===== config.mk =====
export PLATFORM = ihp-sg13g2
export DESIGN_NAME = comb_lock_fsm
export DESIGN_NICKNAME = d
export VERILOG_FILES = /design/src/rtl/lock_pkg.sv /design/src/rtl/lock_timer.sv /design/src/rtl/comb_lock_fsm.sv
export SDC_FILE = /design/constraint.sdc
export NUM_CORES = 1
export LEC_CHECK = 0
export BUFFER_PORTS_ARGS = -buffer_cell sg13g2_buf_4
export CORE_AREA = 25 25 157 160
export CTS_CLUSTER_SIZE = 8
export DETAILED_ROUTE_END_ITERATION = 8
export DIE_AREA = 0 0 182 185
export PLACE_DENSITY = 0.55
export SYNTH_ARGS = -nofsm -noshare
export SYNTH_HDL_FRONTEND = slang
export SYNTH_HIERARCHICAL = 1
export SYNTH_SLANG_ARGS = --single-unit

===== constraint.sdc =====
create_clock -name clock -period 2.1 [get_ports clock]
set_input_delay 0.42 -clock clock [delete_from_list [all_inputs] [get_ports clock]]
set_output_delay 0.42 -clock clock [all_outputs]
set_load 0.03 [all_outputs]

===== src/rtl/lock_pkg.sv =====
// Shared constants for the combination lock: status encodings, key codes,
// FSM state encodings and small decode helpers.
package lock_pkg;

  // Lock status as seen by the display driver; bit 1 drives the unlock solenoid.
  localparam logic [1:0] ST_LOCKED  = 2'b00;
  localparam logic [1:0] ST_LOCKOUT = 2'b01;
  localparam logic [1:0] ST_OPEN    = 2'b10;

  // Control keys from the keypad scanner.
  localparam logic [3:0] KEY_CLEAR = 4'hC;
  localparam logic [3:0] KEY_ENTER = 4'hE;
  localparam logic [3:0] KEY_PROG  = 4'hF;

  // FSM state encoding.
  localparam logic [1:0] S_LOCKED  = 2'd0;
  localparam logic [1:0] S_OPEN    = 2'd1;
  localparam logic [1:0] S_PROGRAM = 2'd2;
  localparam logic [1:0] S_LOCKOUT = 2'd3;

  // Keycodes 0-9 are digits.
  function automatic logic is_digit(input logic [3:0] key);
    return key <= 4'd9;
  endfunction

  // PROGRAM keeps the unlock asserted, so it reports OPEN.
  function automatic logic [1:0] status_of(input logic [1:0] state);
    logic [1:0] st;
    st = ST_LOCKED;
    case (state)
      S_OPEN, S_PROGRAM: st = ST_OPEN;
      S_LOCKOUT:         st = ST_LOCKOUT;
      default:           st = ST_LOCKED;
    endcase
    return st;
  endfunction

endpackage


===== src/rtl/lock_timer.sv =====
// Loadable down-counter shared by the OPEN, PROGRAM and LOCKOUT states.
// Ports: clock/reset; i_load strobes i_load_val into the counter; i_run
// enables the count-down; o_expired_c is high while running and at zero.
module lock_timer #(
  parameter int unsigned TW = 26
) (
  input  logic          clock,
  input  logic          reset,
  input  logic          i_load,
  input  logic          i_run,
  input  logic [TW-1:0] i_load_val,
  output logic          o_expired_c
);

  logic [TW-1:0] r_cnt;

  // Load has priority; the count saturates at zero.
  always_ff @(posedge clock or posedge reset) begin
    if (reset) begin
      r_cnt <= '0;
    end else if (i_load) begin
      r_cnt <= i_load_val;
    end else if (i_run && (r_cnt != '0)) begin
      r_cnt <= r_cnt - TW'(1);
    end
  end

  assign o_expired_c = i_run && (r_cnt == '0);

endmodule


===== src/rtl/comb_lock_fsm.sv =====
// Combination-lock controller: collects keypad digits, compares them with a
// reprogrammable code, opens for a timed window and locks out after repeated
// failures.
// Ports: clock/reset (async active-high); new_key/keycode from the keypad
// scanner; status (00 locked, 01 lockout, 10 open) and count (digits entered)
// to the display driver. All outputs are registered.
module comb_lock_fsm
  import lock_pkg::*;
#(
  parameter int unsigned          CODE_LEN       = 4,
  parameter logic [4*CODE_LEN-1:0] DEFAULT_CODE  = 16'h1234,
  parameter int unsigned          OPEN_CYCLES    = 25_000_000,
  parameter int unsigned          LOCKOUT_CYCLES = 50_000_000,
  parameter int unsigned          MAX_FAILS      = 3
) (
  input  logic       clock,
  input  logic       reset,
  input  logic       new_key,
  input  logic [3:0] keycode,
  output logic [1:0] status,
  output logic [3:0] count
);

  localparam int unsigned EW      = 4 * CODE_LEN;
  localparam int unsigned FAIL_W  = $clog2(MAX_FAILS + 1);
  localparam int unsigned MAX_CYC = (OPEN_CYCLES > LOCKOUT_CYCLES) ? OPEN_CYCLES : LOCKOUT_CYCLES;
  localparam int unsigned TW      = (MAX_CYC > 1) ? $clog2(MAX_CYC) : 1;

  localparam logic [TW-1:0]     OPEN_LOAD    = TW'(OPEN_CYCLES - 1);
  localparam logic [TW-1:0]     LOCKOUT_LOAD = TW'(LOCKOUT_CYCLES - 1);
  localparam logic [3:0]        LEN4         = 4'(CODE_LEN);
  localparam logic [FAIL_W-1:0] FAIL_LIMIT   = FAIL_W'(MAX_FAILS);

  logic [1:0]        r_state, w_state_nxt;
  logic [1:0]        r_status;
  logic [3:0]        r_count, w_count_nxt;
  logic [EW-1:0]     r_entry, w_entry_nxt;
  logic              r_ovf, w_ovf_nxt;
  logic [FAIL_W-1:0] r_fails, w_fails_nxt;
  logic [EW-1:0]     r_code, w_code_nxt;

  logic              w_load;
  logic [TW-1:0]     w_load_val;
  logic              w_run;
  logic              w_expired;

  logic              w_full;
  logic              w_match;
  logic [FAIL_W-1:0] w_fails_inc;
  logic [EW-1:0]     w_cap_entry;
  logic [3:0]        w_cap_count;
  logic              w_cap_ovf;

  // Digit capture shared by LOCKED and PROGRAM: shift in, or flag overflow once full.
  assign w_full      = (r_count == LEN4);
  assign w_cap_entry = w_full ? r_entry : EW'({r_entry, keycode});
  assign w_cap_count = w_full ? r_count : r_count + 4'd1;
  assign w_cap_ovf   = r_ovf | w_full;

  assign w_match     = w_full && !r_ovf && (r_entry == r_code);
  assign w_fails_inc = r_fails + FAIL_W'(1);
  assign w_run       = (r_state != S_LOCKED);

  lock_timer #(
    .TW(TW)
  ) u_timer (
    .clock      (clock),
    .reset      (reset),
    .i_load     (w_load),
    .i_run      (w_run),
    .i_load_val (w_load_val),
    .o_expired_c(w_expired)
  );

  // Next-state and datapath; expiry is checked before keys so it always wins.
  always_comb begin
    w_state_nxt = r_state;
    w_count_nxt = r_count;
    w_entry_nxt = r_entry;
    w_ovf_nxt   = r_ovf;
    w_fails_nxt = r_fails;
    w_code_nxt  = r_code;
    w_load      = 1'b0;
    w_load_val  = OPEN_LOAD;

    case (r_state)
      S_LOCKED: begin
        if (new_key) begin
          if (is_digit(keycode)) begin
            w_entry_nxt = w_cap_entry;
            w_count_nxt = w_cap_count;
            w_ovf_nxt   = w_cap_ovf;
          end else if (keycode == KEY_CLEAR) begin
            w_entry_nxt = '0;
            w_count_nxt = '0;
            w_ovf_nxt   = 1'b0;
          end else if (keycode == KEY_ENTER) begin
            w_entry_nxt = '0;
            w_count_nxt = '0;
            w_ovf_nxt   = 1'b0;
            if (w_match) begin
              w_state_nxt = S_OPEN;
              w_fails_nxt = '0;
              w_load      = 1'b1;
            end else if (w_fails_inc == FAIL_LIMIT) begin
              w_state_nxt = S_LOCKOUT;
              w_fails_nxt = '0;
              w_load      = 1'b1;
              w_load_val  = LOCKOUT_LOAD;
            end else begin
              w_fails_nxt = w_fails_inc;
            end
          end
        end
      end

      S_OPEN: begin
        if (w_expired) begin
          w_state_nxt = S_LOCKED;
        end else if (new_key) begin
          if (keycode == KEY_ENTER) begin
            w_state_nxt = S_LOCKED;
          end else if (keycode == KEY_PROG) begin
            w_state_nxt = S_PROGRAM;
            w_entry_nxt = '0;
            w_count_nxt = '0;
            w_ovf_nxt   = 1'b0;
            w_load      = 1'b1;
          end else if (is_digit(keycode) || (keycode == KEY_CLEAR)) begin
            w_load = 1'b1;
          end
        end
      end

      S_PROGRAM: begin
        if (w_expired) begin
          w_state_nxt = S_LOCKED;
          w_entry_nxt = '0;
          w_count_nxt = '0;
          w_ovf_nxt   = 1'b0;
        end else if (new_key) begin
          if (is_digit(keycode)) begin
            w_entry_nxt = w_cap_entry;
            w_count_nxt = w_cap_count;
            w_ovf_nxt   = w_cap_ovf;
            w_load      = 1'b1;
          end else if ((keycode == KEY_ENTER) || (keycode == KEY_CLEAR)) begin
            if ((keycode == KEY_ENTER) && w_full && !r_ovf) begin
              w_code_nxt = r_entry;
            end
            w_state_nxt = S_OPEN;
            w_entry_nxt = '0;
            w_count_nxt = '0;
            w_ovf_nxt   = 1'b0;
            w_load      = 1'b1;
          end
        end
      end

      default: begin
        if (w_expired) begin
          w_state_nxt = S_LOCKED;
        end
      end
    endcase
  end

  // State and output registers.
  always_ff @(posedge clock or posedge reset) begin
    if (reset) begin
      r_state  <= S_LOCKED;
      r_status <= ST_LOCKED;
      r_count  <= '0;
      r_entry  <= '0;
      r_ovf    <= 1'b0;
      r_fails  <= '0;
      r_code   <= DEFAULT_CODE;
    end else begin
      r_state  <= w_state_nxt;
      r_status <= status_of(w_state_nxt);
      r_count  <= w_count_nxt;
      r_entry  <= w_entry_nxt;
      r_ovf    <= w_ovf_nxt;
      r_fails  <= w_fails_nxt;
      r_code   <= w_code_nxt;
    end
  end

  assign status = r_status;
  assign count  = r_count;

endmodule


Yosys cells after proc, flatten, opt, wreduce, memory -nomap -nowiden. Cells that the tools add are included.

Logic and storage cells: 139. Register bits after elaboration: 69. Output and inout port bits: 6.

Reductions and logical operators: 19. Multiplexer cells: 85. Bitwise operators: 4. $add $sub $neg: 3. Equal/unequal tests: 19. $lt $le $gt $ge: 1.

Operator list (count): $mux 26 (9); $mux 16 (13); $mux 4 (13); $pmux 16 s3 (1); $mux 2 (17); $mux 1 (27); $logic_not 26->1 (1); $reduce_bool 26->1 (1); $sub 26x1->26 const B (1); $eq 16x16->1 (1); $eq 4x4->1 const B (3); $pmux 4 s3 (1); $ne 2x2->1 const B (5); $reduce_and 9->1 (1); $eq 2x2->1 const B (4); $logic_and 1x1->1 (6); $pmux 1 s3 (2); $pmux 2 s3 (1); $reduce_and 6->1 (1); $reduce_and 5->1 (1); $add 4x1->4 const B (1); $eq 2x1->1 const B (2); $eq 4x3->1 const B (1); $le 4x4->1 const B (1); other kinds (13) (17).

Longest topological paths before layout.
Depth in word-level cells: 12. Gate-level depth with buffers: 16. Gate-level depth less buffers: 13.

Modules after synthesis. Netlist, hierarchy kept.

Modules (own cells, without submodules): comb_lock_fsm (area each 4031.5 µm², sequential area each 2106.5 µm², times used 1, cells an instance 245); lock_timer (area each 2796.0 µm², sequential area each 1273.7 µm², times used 1, cells an instance 171).

Worst setup path after synthesis. Ideal clock, no wire load.

Path type: register to register. Start: register u_timer.r_cnt[16]. End: register u_timer.r_cnt[11]. Stages on the path, launching flop included: 15. Period minus slack after synthesis: 2035 ps. Arrival time: 1906 ps. Data required time: 1972 ps. Path slack: 65 ps. Cells stage by stage: dfrbpq_1 or2_1 or3_1 or3_1 or4_1 nor3_1 buf_2 nor2_1 a21o_1 nand3_1 a221oi_1 or3_2 buf_1 buf_1 o21ai_1.

Longest elaborated chain between the ends: 5.

Ends and longest elaborated chain: start: declaration (line lock_timer.sv:15) `logic [TW-1:0] r_cnt;`; start signal: assignment (line lock_timer.sv:22) `r_cnt <= i_load_val;`; start signal: assignment (line lock_timer.sv:24) `r_cnt <= r_cnt - TW'(1);`; $logic_not 26->1 (*) (line lock_timer.sv:28) `assign o_expired_c = i_run && (r_cnt == '0);`; $logic_and 1x1->1 (*) (line lock_timer.sv:28); net w_expired (line comb_lock_fsm.sv:45) `logic w_expired;`; $mux 1 (on tied branches) (line comb_lock_fsm.sv:136, comb_lock_fsm.sv:118); $pmux 1 s3 (*) (line comb_lock_fsm.sv:86) `case (r_state)`; net w_load (line comb_lock_fsm.sv:42) `logic w_load;`; $mux 26 / $reduce_bool 2->1 (equally long branches).

The timed path passes the listed nets; every way through them passes the cells marked *. A chain may end at the register's enable or synchronous reset.

Final worst setup path.
Start: register u_timer.r_cnt[6]. End: register u_timer.r_cnt[4].

Same word-level chain as after synthesis.

==> impl_metrics.py <==
metrics = {
    "worst_setup_path": {
        "cp-start-kind": "flop",
        "rrSetupSlack_ps": 90,
        "endpoint_kind": "flop",
        "required_ps": 2320,
        "crit_type": "flop to flop",
        "arrival_ps": 2230,
        "rr_worst_depth": 13,
        "critPathMaxFanout": 8,
    },
    "power_and_ir_drop": {
        "peakVddDrop_uv": 2340,
        "powerDensity_nw_per_um2": 547,
        "leakage_uw": 0.623,
    },
    "die": {
        "die_h_um": 185,
        "dieArea_um2": 33700,
        "num_rows": 35,
        "n_tap_cell": 0,
        "ios": 13,
        "start_util": 0.392,
        "dieWidth_um": 182,
        "core_um2": 17400,
    },
    "global_routing": {
        "grt_pass1_vias": 3133,
        "grt_pass1_wl_mm": 18.5,
        "grt_max_degree": 17,
        "antenna_found_initial": 0,
        "gr-usage-all-layers": 0.0476,
        "overflow": 0,
    },
    "finish": {
        "fin_cells": 517,
        "final_nets": 515,
        "diodes": 0,
        "syn_to_final_growth_pct": 17.6,
        "drive_gt1_frac": 0.143,
        "utilization": 0.461,
    },
    "synth": {
        "synth_cell_types": 38,
        "synth_most_common_cell": "o21ai_1",
        "yosysTopAreaCell": "dfrbpq_1",
        "synth_seq_cells": 69,
        "yosys_most_used_dff": "dfrbpq_1",
        "syn_area_um2": 6830,
        "yosys.area.top_type_share": 0.495,
        "synth_xor_area_frac": 0.0723,
        "synth_area_leaders": "dfrbpq_1 (50%), o21ai_1 (9.4%), nand2_1 (4.5%), xor2_1 (3.8%), nand3_1 (3.6%)",
        "synth_common_cells": "o21ai_1 (71), dfrbpq_1 (69), nand2_1 (42)",
        "synthCells": 416,
        "synth_simple_gate_area_frac": 0.226,
        "avgSynthCellArea_um2": 16.4,
        "yosys-mux-area-fraction": 0.0213,
        "synth-compound-area-share": 0.123,
        "synth_comb_area_leader": "simple AND/OR/NAND/NOR gates",
        "ys_seq_area_frac": 0.495,
        "ys.warnings.count": 4,
    },
    "drt": {
        "dr_wl_metal4_um": 202,
        "drc_errors": 0,
        "wl_mm": 11.4,
        "vias": 3099,
        "avgRoutedWirePerCell_um": 22.0,
        "wl_metal2_mm": 6.05,
        "dr.pass1.iters": 4,
        "ant_nets": 0,
        "vias_per_cell": 5.99,
        "drt_iter0_markers": 150,
        "wl_metal3_mm": 5.13,
    },
    "placed_design": {
        "gp_congestion": 0.462,
        "io_buffers": 12,
        "dp.cells": 475,
        "dp_slack_ps": 64.0,
        "dp_hpwl_mm": 8.35,
    },
    "clock_tree": {
        "clk_pin_slew_ps": 30,
        "clockRootBuffer": "buf_4",
        "cts_tree": "built",
        "clk_path_buf_depth": 2,
        "insertion_delay_ps": 330,
        "htree_num_levels": 4,
        "numCtsBuffers": 17,
        "cts.sinks": 69,
    },
    "sta": {
        "hold_viol_final": 0,
        "fin_setup_tns_ps": 0,
        "slew_headroom": 0.820,
        "whs_ps": 278,
        "rsz0062_at_grt": "yes",
        "min_period_ps": 2010,
        "period_share": 0.957,
        "maxSlewViolCount": 0,
        "timing.final.ws_setup_ps": 89.6,
        "setup_violations": 0,
        "max_clock_freq_ghz": 0.497,
        "fin_skew_ps": 4.35,
        "drv_fanout": 1,
        "worst_pin_slew_ps": 452,
    },
    "hold_path": {
        "whs_path_depth": 3,
        "hold_path_class": "primary input to flop",
    },
    "run_status": {
        "status": "complete, but fails checks",
        "violations": "max-fanout violations",
    },
    "run": {
        "drv_cap": 0,
    },
}
layout by cell type, fill, tap and decap left out, types with 16 or more instances in the layout:
| master | count |
|---|---|
| buf_8 | 24 |
| buf_1 | 48 |
| nand3_1 | 27 |
| xor2_1 | 18 |
| nand2_1 | 41 |
| buf_4 | 17 |
| o21ai_1 | 71 |
| inv_1 | 47 |
| dfrbpq_1 | 66 |
| xnor2_1 | 16 |
routing by layer:
metal | vias to the layer above | part of all wire | track usage
Metal1 | 1668 | - | -
Metal2 | 1372 | 0.53 | 0.117
Metal3 | 57 | 0.45 | 0.0774
Metal4 | 2 | 0.018 | 0.000135
Metal5 | - | 0.0011 | 0
final cells by class:
cell class	instances	area, um2
Tie cell	17	123
Sequential cell	69	3390
Timing Repair Buffer	76	806
Clock buffer	17	392
Clock inverter	11	59.9
Multi-Input combinational cell	291	3060
Inverter	36	196
Fill cell	1056	9370
registers in the layout, indices dropped and copies added (netlist names):
register / count
count: 4
r_code: 16
r_entry: 16
r_fails: 2
r_ovf: 1
r_state: 2
status: 2
u_timer/r_cnt: 26
cells by family (layout without fill, tap and decap cells):
| logic type | Yosys count | in the layout |
|---|---|---|
| DFF | 69 | 69 |
| buffers and inverters | 54 | 140 |
| other | 2 | 17 |
| AOI/OAI and AO/OA | 89 | 89 |
| muxes | 8 | 8 |
| and+or+nand+nor | 160 | 160 |
| xor gates and xnor gates | 34 | 34 |
final timing paths:
check | startpoint | to
max in group asynchronous | reset | r_entry[3]
hold / removal | keycode[3] | r_entry[3]
setup reg to reg | u_timer/r_cnt[6] | u_timer/r_cnt[4]
min in group asynchronous | reset | r_code[12]
setup / recovery | u_timer/r_cnt[6] | u_timer/r_cnt[4]
hold reg to reg | r_code[9] | r_code[9]
repair_timing:
action	in CTS	in global routing
resized for setup	0	32
hold buffers	0	0
endpoints found under the setup margin	0	55
setup buffers	0	14
where the power goes:
group          internal (uW)  switching [uW]
sequential              2250             213
combinational            466             493
clock                    589             379
total                   3300            1090
per-stage QoR:
| stage | area, um2 | power (uW) |
|---|---|---|
| final | 8030 | 4390 |
| after global placement | 7290 | 3320 |
| after floorplan | 6940 | 3080 |
| after detailed placement | 7290 | 3340 |
| after global routing | 8030 | 4610 |
| after CTS | 7740 | 4310 |
critical path: stages, from the launching register on:
cell and delay, ps:
dfrbpq_2 190, nor4_2 170, and2_2 150, nand4_1 110
or4_1 250, nor3_2 130, nor2_2 60, a21o_1 120
nand3_1 40, a221oi_1 80, or3_2 290, buf_8 120
buf_1 70, mux2_1 120
Note: power is estimated with default switching activity, not from simulation.
